`src/rtl/game_pkg.sv`:
```
// Shared types and constants for the dice-game phase sequencer.
package game_pkg;

    typedef enum logic [2:0] {
        PH_START  = 3'd0,
        PH_ROLL   = 3'd1,
        PH_CHOOSE = 3'd2,
        PH_EVAL   = 3'd3,
        PH_END    = 3'd4
    } phase_e;

    typedef enum logic [1:0] {
        RES_KEPT   = 2'd0,
        RES_SCORED = 2'd1,
        RES_BUST   = 2'd2
    } choose_res_e;

    localparam logic [3:0] EN_START  = 4'b0001;
    localparam logic [3:0] EN_ROLL   = 4'b0010;
    localparam logic [3:0] EN_CHOOSE = 4'b0100;
    localparam logic [3:0] EN_END    = 4'b1000;

    // Raw code 11 has no meaning of its own and folds into KEPT.
    function automatic choose_res_e decode_res(input logic [1:0] raw);
        case (raw)
            2'b01:   return RES_SCORED;
            2'b10:   return RES_BUST;
            default: return RES_KEPT;
        endcase
    endfunction

endpackage

```
`src/rtl/phase_timer.sv`:
```
// Stall counter for the ROLL/CHOOSE phases; expired is a combinational flag on the last cycle.
module phase_timer #(
    parameter logic [31:0] TIMEOUT_CYCLES = 32'd500_000_000
) (
    input  logic clk,
    input  logic rst,
    input  logic clear,
    input  logic run,
    output logic expired
);

    logic [31:0] r_cnt;

    always_ff @(posedge clk or negedge rst) begin
        if (!rst)       r_cnt <= '0;
        else if (clear) r_cnt <= '0;
        else if (run)   r_cnt <= r_cnt + 32'd1;
    end

    assign expired = run && (r_cnt == TIMEOUT_CYCLES - 32'd1);

endmodule

```
`src/rtl/turn_scheduler.sv`:
```
// Dice-game phase sequencer: gates submodules, counts turns, judges win/loss, forfeits stalls.
module turn_scheduler
    import game_pkg::*;
#(
    parameter logic [3:0]  MAX_TURNS      = 4'd9,
    parameter logic [3:0]  WIN_SCORE      = 4'd12,
    parameter logic [31:0] TIMEOUT_CYCLES = 32'd500_000_000
) (
    input  logic       clk,
    input  logic       rst,
    input  logic       start_pulse,
    input  logic       roll_pulse,
    input  logic       choose_pulse,
    input  logic [1:0] choose_result,
    input  logic [3:0] score,
    output logic [3:0] en,
    output logic [2:0] phase,
    output logic [3:0] turns,
    output logic       won,
    output logic       lost,
    output logic       timeout,
    output logic       clr_score
);

    phase_e      r_state, w_state_nxt;
    choose_res_e r_res, w_res_nxt;
    logic [3:0]  r_turns, w_turns_nxt, w_turns_dec;
    logic        r_won, w_won_nxt;
    logic        r_lost, w_lost_nxt;
    logic        r_timeout, w_timeout_nxt;
    logic        r_clr, w_clr_nxt;
    logic        w_tmr_clear, w_tmr_run, w_expired;

    phase_timer #(.TIMEOUT_CYCLES(TIMEOUT_CYCLES)) u_timer (
        .clk     (clk),
        .rst     (rst),
        .clear   (w_tmr_clear),
        .run     (w_tmr_run),
        .expired (w_expired)
    );

    always_ff @(posedge clk or negedge rst) begin
        if (!rst) begin
            r_state   <= PH_START;
            r_res     <= RES_KEPT;
            r_turns   <= MAX_TURNS;
            r_won     <= 1'b0;
            r_lost    <= 1'b0;
            r_timeout <= 1'b0;
            r_clr     <= 1'b0;
        end else begin
            r_state   <= w_state_nxt;
            r_res     <= w_res_nxt;
            r_turns   <= w_turns_nxt;
            r_won     <= w_won_nxt;
            r_lost    <= w_lost_nxt;
            r_timeout <= w_timeout_nxt;
            r_clr     <= w_clr_nxt;
        end
    end

    // Only the pulse belonging to the current phase is looked at, which filters strays.
    always_comb begin
        w_state_nxt   = r_state;
        w_res_nxt     = r_res;
        w_turns_nxt   = r_turns;
        w_won_nxt     = r_won;
        w_lost_nxt    = r_lost;
        w_timeout_nxt = 1'b0;
        w_clr_nxt     = 1'b0;
        w_turns_dec   = (r_turns != 4'd0) ? r_turns - 4'd1 : r_turns;
        case (r_state)
            PH_START: begin
                if (start_pulse) begin
                    w_state_nxt = PH_ROLL;
                    w_turns_nxt = MAX_TURNS;
                    w_clr_nxt   = 1'b1;
                end
            end
            PH_ROLL: begin
                if (roll_pulse) begin
                    w_state_nxt = PH_CHOOSE;
                end else if (w_expired) begin
                    w_state_nxt   = PH_EVAL;
                    w_res_nxt     = RES_KEPT;
                    w_turns_nxt   = w_turns_dec;
                    w_timeout_nxt = 1'b1;
                end
            end
            PH_CHOOSE: begin
                if (choose_pulse) begin
                    w_state_nxt = PH_EVAL;
                    w_res_nxt   = decode_res(choose_result);
                    w_turns_nxt = w_turns_dec;
                end else if (w_expired) begin
                    w_state_nxt   = PH_EVAL;
                    w_res_nxt     = RES_KEPT;
                    w_turns_nxt   = w_turns_dec;
                    w_timeout_nxt = 1'b1;
                end
            end
            PH_EVAL: begin
                w_state_nxt = PH_END;
                if (r_res == RES_BUST)       w_lost_nxt  = 1'b1;
                else if (score >= WIN_SCORE) w_won_nxt   = 1'b1;
                else if (r_turns == 4'd0)    w_lost_nxt  = 1'b1;
                else                         w_state_nxt = PH_ROLL;
            end
            PH_END: begin
                if (start_pulse) begin
                    w_state_nxt = PH_ROLL;
                    w_won_nxt   = 1'b0;
                    w_lost_nxt  = 1'b0;
                    w_turns_nxt = MAX_TURNS;
                    w_clr_nxt   = 1'b1;
                end
            end
            default: w_state_nxt = PH_START;
        endcase
        w_tmr_run   = (r_state == PH_ROLL) || (r_state == PH_CHOOSE);
        w_tmr_clear = (w_state_nxt != r_state) &&
                      ((w_state_nxt == PH_ROLL) || (w_state_nxt == PH_CHOOSE));
    end

    always_comb begin
        case (r_state)
            PH_START:  en = EN_START;
            PH_ROLL:   en = EN_ROLL;
            PH_CHOOSE: en = EN_CHOOSE;
            PH_END:    en = EN_END | EN_START;
            default:   en = 4'b0000;
        endcase
    end

    assign phase     = r_state;
    assign turns     = r_turns;
    assign won       = r_won;
    assign lost      = r_lost;
    assign timeout   = r_timeout;
    assign clr_score = r_clr;

endmodule

```
`config.mk`:
```
export PLATFORM = ihp-sg13g2
export DESIGN_NAME = turn_scheduler
export DESIGN_NICKNAME = d
export VERILOG_FILES = /design/src/rtl/game_pkg.sv /design/src/rtl/phase_timer.sv /design/src/rtl/turn_scheduler.sv
export SDC_FILE = /design/constraint.sdc
export NUM_CORES = 1
export LEC_CHECK = 0
export BUFFER_PORTS_ARGS = -buffer_cell sg13g2_buf_2
export CORE_ASPECT_RATIO = 0.5
export CORE_MARGIN = 20
export CORE_UTILIZATION = 60
export CTS_BUF_LIST = sg13g2_buf_8
export CTS_CLUSTER_DIAMETER = 50
export DETAILED_ROUTE_END_ITERATION = 10
export PLACE_DENSITY = 0.83
export SLEW_MARGIN = 20
export SYNTH_ARGS = -nofsm -noshare
export SYNTH_HDL_FRONTEND = slang
export SYNTH_SLANG_ARGS = --single-unit
```
`constraint.sdc`:
```
create_clock -name clk -period 2.4 [get_ports clk]
set_input_delay 0.36 -clock clk [delete_from_list [all_inputs] [get_ports clk]]
set_output_delay 0.36 -clock clk [all_outputs]
set_load 0.02 [all_outputs]
```
Yosys cells after proc, flatten, opt, wreduce, memory -nomap -nowiden
Index checks and enable logic that the tools add are counted.
{"block": "word_totals", "ff_bits": 45, "inputBits": 11, "word_cells": 81}
{"block": "op_classes", "addsub": 2, "magnitude_cmp": 1, "n_eq_ne": 18, "muxes": 36, "n_reduce_logical": 16}
{"operator": "two-way mux 32 bit", "n": 2}
{"operator": "adder 32 x 1 -> 32 bit, second input constant", "n": 1}
{"operator": "equality test 32 x 29 -> 1 bit, second input constant", "n": 1}
{"operator": "two-way mux 3 bit", "n": 7}
{"operator": "two-way mux 4 bit", "n": 5}
{"operator": "case mux 4 bit (4 select lines)", "n": 1}
{"operator": "case mux 3 bit (4 select lines)", "n": 1}
{"operator": "case mux 4 bit (3 select lines)", "n": 1}
{"operator": "two-way mux 1 bit", "n": 11}
{"operator": "equality test 3 x 2 -> 1 bit, second input constant", "n": 3}
{"operator": "inequality test 2 bit, second input constant", "n": 4}
{"operator": "case mux 2 bit (2 select lines)", "n": 2}
{"operator": "AND reduction 4 bit", "n": 2}
{"operator": "equality test 3 x 1 -> 1 bit, second input constant", "n": 2}
{"operator": "two-way mux 2 bit", "n": 3}
{"operator": "inequality test 3 bit, second input constant", "n": 2}
{"operator": "case mux 1 bit (2 select lines)", "n": 3}
{"operator": "nonzero test 2 bit", "n": 3}
{"operator": "equality test 2 bit, second input constant", "n": 2}
{"operator": "greater-or-equal comparator 4 bit, second input constant", "n": 1}
{"operator": "logical NOT 4 bit", "n": 1}
{"operator": "nonzero test 4 bit", "n": 1}
{"operator": "subtractor 4 x 1 -> 4 bit, second input constant", "n": 1}
{"operator": "equality test 3 bit, second input constant", "n": 1}
{"operator": "other kinds (10)", "n": 12}

Depth between registers and ports, before layout
{"block": "depth", "depth_word": 10, "ltp_mapped": 8}

By module
A second synthesis with hierarchy kept.
{"block": "hier_totals", "hier_cells": 257, "hier_area_um2": 4291.1}
{"mod": "phase_timer", "instances": 1, "cells_per_inst": 175, "area_each_um2": 3042.7}
{"mod": "turn_scheduler", "instances": 1, "cells_per_inst": 82, "area_each_um2": 1248.3}

Least setup slack after synthesis
No wires, ideal clock.
{"block": "synth_timing", "kind": "register -> register", "from": "reg r_state[0], in the netlist phase[0]", "to": "reg u_timer.r_cnt[12]", "t_arrival_ns": 1.102, "required_time_ns": 2.280, "slack_ns": 1.178, "stages_incl_launch_ff": 9, "path_buffers": 3, "synth_period_minus_slack_ns": 1.222, "path_cell_list": "dfrbpq_1 -> buf_2 -> nand2b_1 -> nor2_1 -> nand2_1 -> nand3_1 -> buf_4 -> buf_2 -> nor2_1"}
{"block": "synth_via", "elab_chain_len": 10, "elab_cells_between_ends": 20}
{"element": "from (decl)", "line_no": "turn_scheduler.sv:25", "rtl": "phase_e r_state, w_state_nxt;"}
{"element": "from (signal assigned)", "line_no": "turn_scheduler.sv:52", "rtl": "r_state <= w_state_nxt;"}
{"element": "equality test 3 x 1 -> 1 bit / equality test 3 x 2 -> 1 bit (equally long branches)", "line_no": "turn_scheduler.sv:72, turn_scheduler.sv:120"}
{"element": "logical OR 1 bit", "line_no": "turn_scheduler.sv:120", "rtl": "w_tmr_run = (r_state == PH_ROLL) || (r_state == PH_CHOOSE);"}
{"element": "logical AND 1 bit", "line_no": "phase_timer.sv:20", "rtl": "assign expired = run && (r_cnt == TIMEOUT_CYCLES - 32'd1);"}
{"element": "two-way mux 3 bit", "line_no": "turn_scheduler.sv:83, turn_scheduler.sv:95"}
{"element": "two-way mux 3 bit, on equally long branches", "line_no": "turn_scheduler.sv:81, turn_scheduler.sv:91"}
{"element": "case mux 3 bit (4 select lines)", "line_no": "turn_scheduler.sv:72", "rtl": "case (r_state)"}
{"element": "equality test 3 x 1 -> 1 bit / equality test 3 x 2 -> 1 bit (equally long branches)", "line_no": "turn_scheduler.sv:122", "rtl": "((w_state_nxt == PH_ROLL) || (w_state_nxt == PH_CHOOSE));"}
{"element": "logical OR 1 bit", "line_no": "turn_scheduler.sv:122"}
{"element": "logical AND 1 bit", "line_no": "turn_scheduler.sv:121", "rtl": "w_tmr_clear = (w_state_nxt != r_state) &&"}
{"element": "two-way mux 32 bit / nonzero test 2 bit (equally long branches)"}
{"element": "to (signal assigned)", "line_no": "phase_timer.sv:17", "rtl": "else if (run) r_cnt <= r_cnt + 32'd1;"}
{"element": "to (decl)", "line_no": "phase_timer.sv:12", "rtl": "logic [31:0] r_cnt;"}
Parallel ways exist; a longest one is shown, timed or not.
A chain may end at the register's enable or synchronous reset.

Worst setup path after layout
{"block": "layout_timing", "from": "reg r_turns[0], in the netlist turns[0]", "to": "reg u_timer.r_cnt[11]"}
{"block": "layout_via", "elab_chain_len": 9, "elab_cells_between_ends": 12}
{"element": "from (decl)", "line_no": "turn_scheduler.sv:27", "rtl": "logic [3:0] r_turns, w_turns_nxt, w_turns_dec;"}
{"element": "from (signal assigned)", "line_no": "turn_scheduler.sv:54", "rtl": "r_turns <= w_turns_nxt;"}
{"element": "logical NOT 4 bit (*)", "line_no": "turn_scheduler.sv:106", "rtl": "else if (r_turns == 4'd0) w_lost_nxt = 1'b1;"}
{"element": "two-way mux 3 bit (*)", "line_no": "turn_scheduler.sv:106"}
{"element": "two-way mux 3 bit (*)", "line_no": "turn_scheduler.sv:105", "rtl": "else if (score >= WIN_SCORE) w_won_nxt = 1'b1;"}
{"element": "two-way mux 3 bit (*)", "line_no": "turn_scheduler.sv:104", "rtl": "if (r_res == RES_BUST) w_lost_nxt = 1'b1;"}
{"element": "case mux 3 bit (4 select lines) (*)", "line_no": "turn_scheduler.sv:72"}
{"element": "equality test 3 x 1 -> 1 bit / equality test 3 x 2 -> 1 bit (equally long branches)", "line_no": "turn_scheduler.sv:122"}
{"element": "logical OR 1 bit", "line_no": "turn_scheduler.sv:122"}
{"element": "logical AND 1 bit (*)", "line_no": "turn_scheduler.sv:121"}
{"element": "two-way mux 32 bit / nonzero test 2 bit (equally long branches)"}
Every way passes the cells marked *; elsewhere a longest branch is shown, timed or not.

==> flow_summary.ini <==
[floorplan]
rows = 15
die_w_um = 166
pin_count = 26
dieHeight_um = 103
start_util = 0.669
die_area_sq_um = 17100
core_sq_um = 7100
nWellTaps = 0

[yosys]
synthCells = 300
yosysTopAreaCell = dfrbpq_1
synth_xor_area_frac = 0.0672
yosysUniqueCellTypes = 32
yosys_warnings = 1
syn-num-nets = 311
ys_seq_elements = 45
synth.cell_area_sq_um = 4750
synth.top_cell.area_share = 0.464
synth_compound_area_frac = 0.105
synth.area.top_cells = dfrbpq_1 46%, nor2_1 5.2%, xnor2_1 4.9%
seq_area_frac_synth = 0.464
syn_area_per_cell_sq_um = 15.8
yosys.area_share.simple = 0.323
synth_comb_area_leader = simple AND/OR/NAND/NOR gates
synth_mux_area_frac = 0

[sta]
period_share = 0.654
finalSetupViolations = 0
skew_ns = 0.00276
maxSlewViolCount = 0
drv_fanout = 0
holdWs_ns = 0.297
min_period_ns = 1.57
max_slew_margin = 0.862
tightestPinTransition_ns = 0.345
tns_ns = 0
finalHoldViolCount = 0
fin_ws_ns = 0.830
rsz0062_at_grt = false
fmax_ghz = 0.637

[placed_design]
pre_cts_ws_ns = 0.880
portBuffers = 23
routabilityCongestion = 0.539
place.detailed.hpwl_um = 6580

[worst_setup_path]
start_kind = register
reg2reg_slack_ns = 0.83
worst-setup-path-type = register to register
arrival_ns = 1.61
path_max_fanout = 8
critPathCaptureType = register
crit_required_ns = 2.44

[power_and_ir_drop]
power_frac_seq = 0.525
finalPower_mw = 2.26
power.switching_mw = 0.655
power.leakage_nw = 144
swShare = 0.290
p_per_area_nw_per_um2 = 435
p_int_mw = 1.61
ir_drop_mv = 9.21
power_frac_clock = 0.206
comb_power_share = 0.269

[detailed_routing]
wl_metal4_um = 288
firstDrtPassIters = 4
wl_um = 8690
dr_wl_metal3_um = 4160
wirelength_metal2_um = 4250
drtIter0Drc = 215
num_vias = 2329
wl_per_cell_um = 25.4
ant_nets = 0
drc = 0
vias_per_cell = 6.81

[clocking]
clk_path_buf_depth = 2
cts.sinks = 45
post_cts_resized = 0
clk_pin_slew_worst_paths_ns = 0.03
cts_tree = built
holdBufCountCts = 0
clkLatencyLatePin_ns = 0.17
clockRootBuffer = buf_8
post-cts-setup-buffers = 0
cts_made_buffers = 9
cts-htree-levels = 3

[grt]
grt_usage = 0.0712
antenna_found_initial = 0
grt_overflow = 0
grt_first_pass_wirelength_um = 14300
grt_start_max_net_pins = 9
grt_pass1_vias = 2330

[cells_and_area]
area_growth_pct = 9.28
n_antenna_cell = 0
nFillCells = 330
drive_above_1_share = 0.114
nets = 352

[flow_run]
max_cap_viol_count = 0

[outcome]
status = completed

[hold_path]
worstHoldPathType = register to register
[metal layers]
layer | up-vias | part of all wire | track usage
Metal1 | 1181 | - | -
Metal2 | 1089 | 0.49 | 0.167
Metal3 | 59 | 0.48 | 0.122
Metal4 | 0 | 0.033 | 0.00134
Metal5 | - | 0 | 0
[registers in the layout (all words and copies together), names as in the netlist]
name           cells
u_timer.r_cnt     32
turns              4
phase              3
r_res              2
clr_score          1
lost               1
timeout            1
won                1
[stage by stage]
stage / utilization / std cells / instance area (sq um)
after floorplan: - / 300 / 4750
after global placement: 0.699 / 330 / 4960
after detailed placement: 0.699 / 330 / 4960
after CTS: 0.731 / 342 / 5190
after global routing: 0.731 / 342 / 5190
final: 0.731 / 342 / 5190
[Yosys cell counts, drive strengths merged]
master,instances
xor2,6
or4,1
a21oi,17
nor2,35
a22oi,3
nand2b,6
a21o,4
nand4,13
buf,11
dfrbpq,45
nor2b,7
and4,11
nor3,10
a221oi,6
o21ai,19
and3,7
nand3,17
and2,9
xnor2,16
or3,4
nand2,26
inv,13
nand3b,6
nor4,8
[placed cells by master (no fill, tap or decap), drive strengths merged, types with 6 or more instances in the layout]
cell type,netlist,routed
o21ai,19,19
and3,7,7
dfrbpq,45,45
nor3,10,10
inv,13,16
nand4,13,13
nor2b,7,7
xnor2,16,16
nand2b,6,6
nand3,17,17
nand3b,6,6
nand2,26,26
and4,11,11
nor2,35,35
a221oi,6,6
a21oi,17,17
nor4,8,8
buf,11,50
xor2,6,6
and2,9,9
[path summary, 6_finish.rpt]
check | startpoint | end | depth (start not counted)
setup / recovery | turns[0] | u_timer.r_cnt[11] | 7
hold / removal | won | won | 2
setup reg to reg | turns[0] | u_timer.r_cnt[11] | 7
hold reg to reg | won | won | 2
max in group asynchronous | rst | r_res[0] | 3
min in group asynchronous | rst | u_timer.r_cnt[19] | 1
[critical path: stages, from the launching register on]
cell and delay [ns]:
dfrbpq_1 0.21, nor2b_1 0.23, a221oi_1 0.18, nand2_1 0.08, nand3_1 0.28, buf_1 0.19
buf_1 0.17, nor2_1 0.11
[cells by family (layout without fill, tap and decap cells)]
logic type             count (synthesis)  in the layout
AO/OA/AOI/OAI                         49             49
buffers and inverters                 24             66
flip-flops                            45             45
XOR/XNOR                              22             22
AND/OR/NAND/NOR                      160            160
[power groups by stage]
stage                     sequential [mW]  clock (mW)  combinational [mW]
after floorplan                      1.21           0               0.387
after global placement               1.19           0               0.584
after detailed placement             1.20           0               0.596
after CTS                            1.19       0.476               0.603
after global routing                 1.19       0.504               0.666
final                                1.19       0.466               0.608
[cell type report]
class | count | area (sq um) | area share
multi-input cells | 231 | 2350 | 0.452
flip-flops and latches | 45 | 2200 | 0.425
repair buffers | 41 | 339 | 0.0653
clock buffers | 9 | 212 | 0.0409
inverters | 13 | 70.8 | 0.0136
clock inverters | 3 | 16.3 | 0.00314
Power figures use the tool's default switching activity.
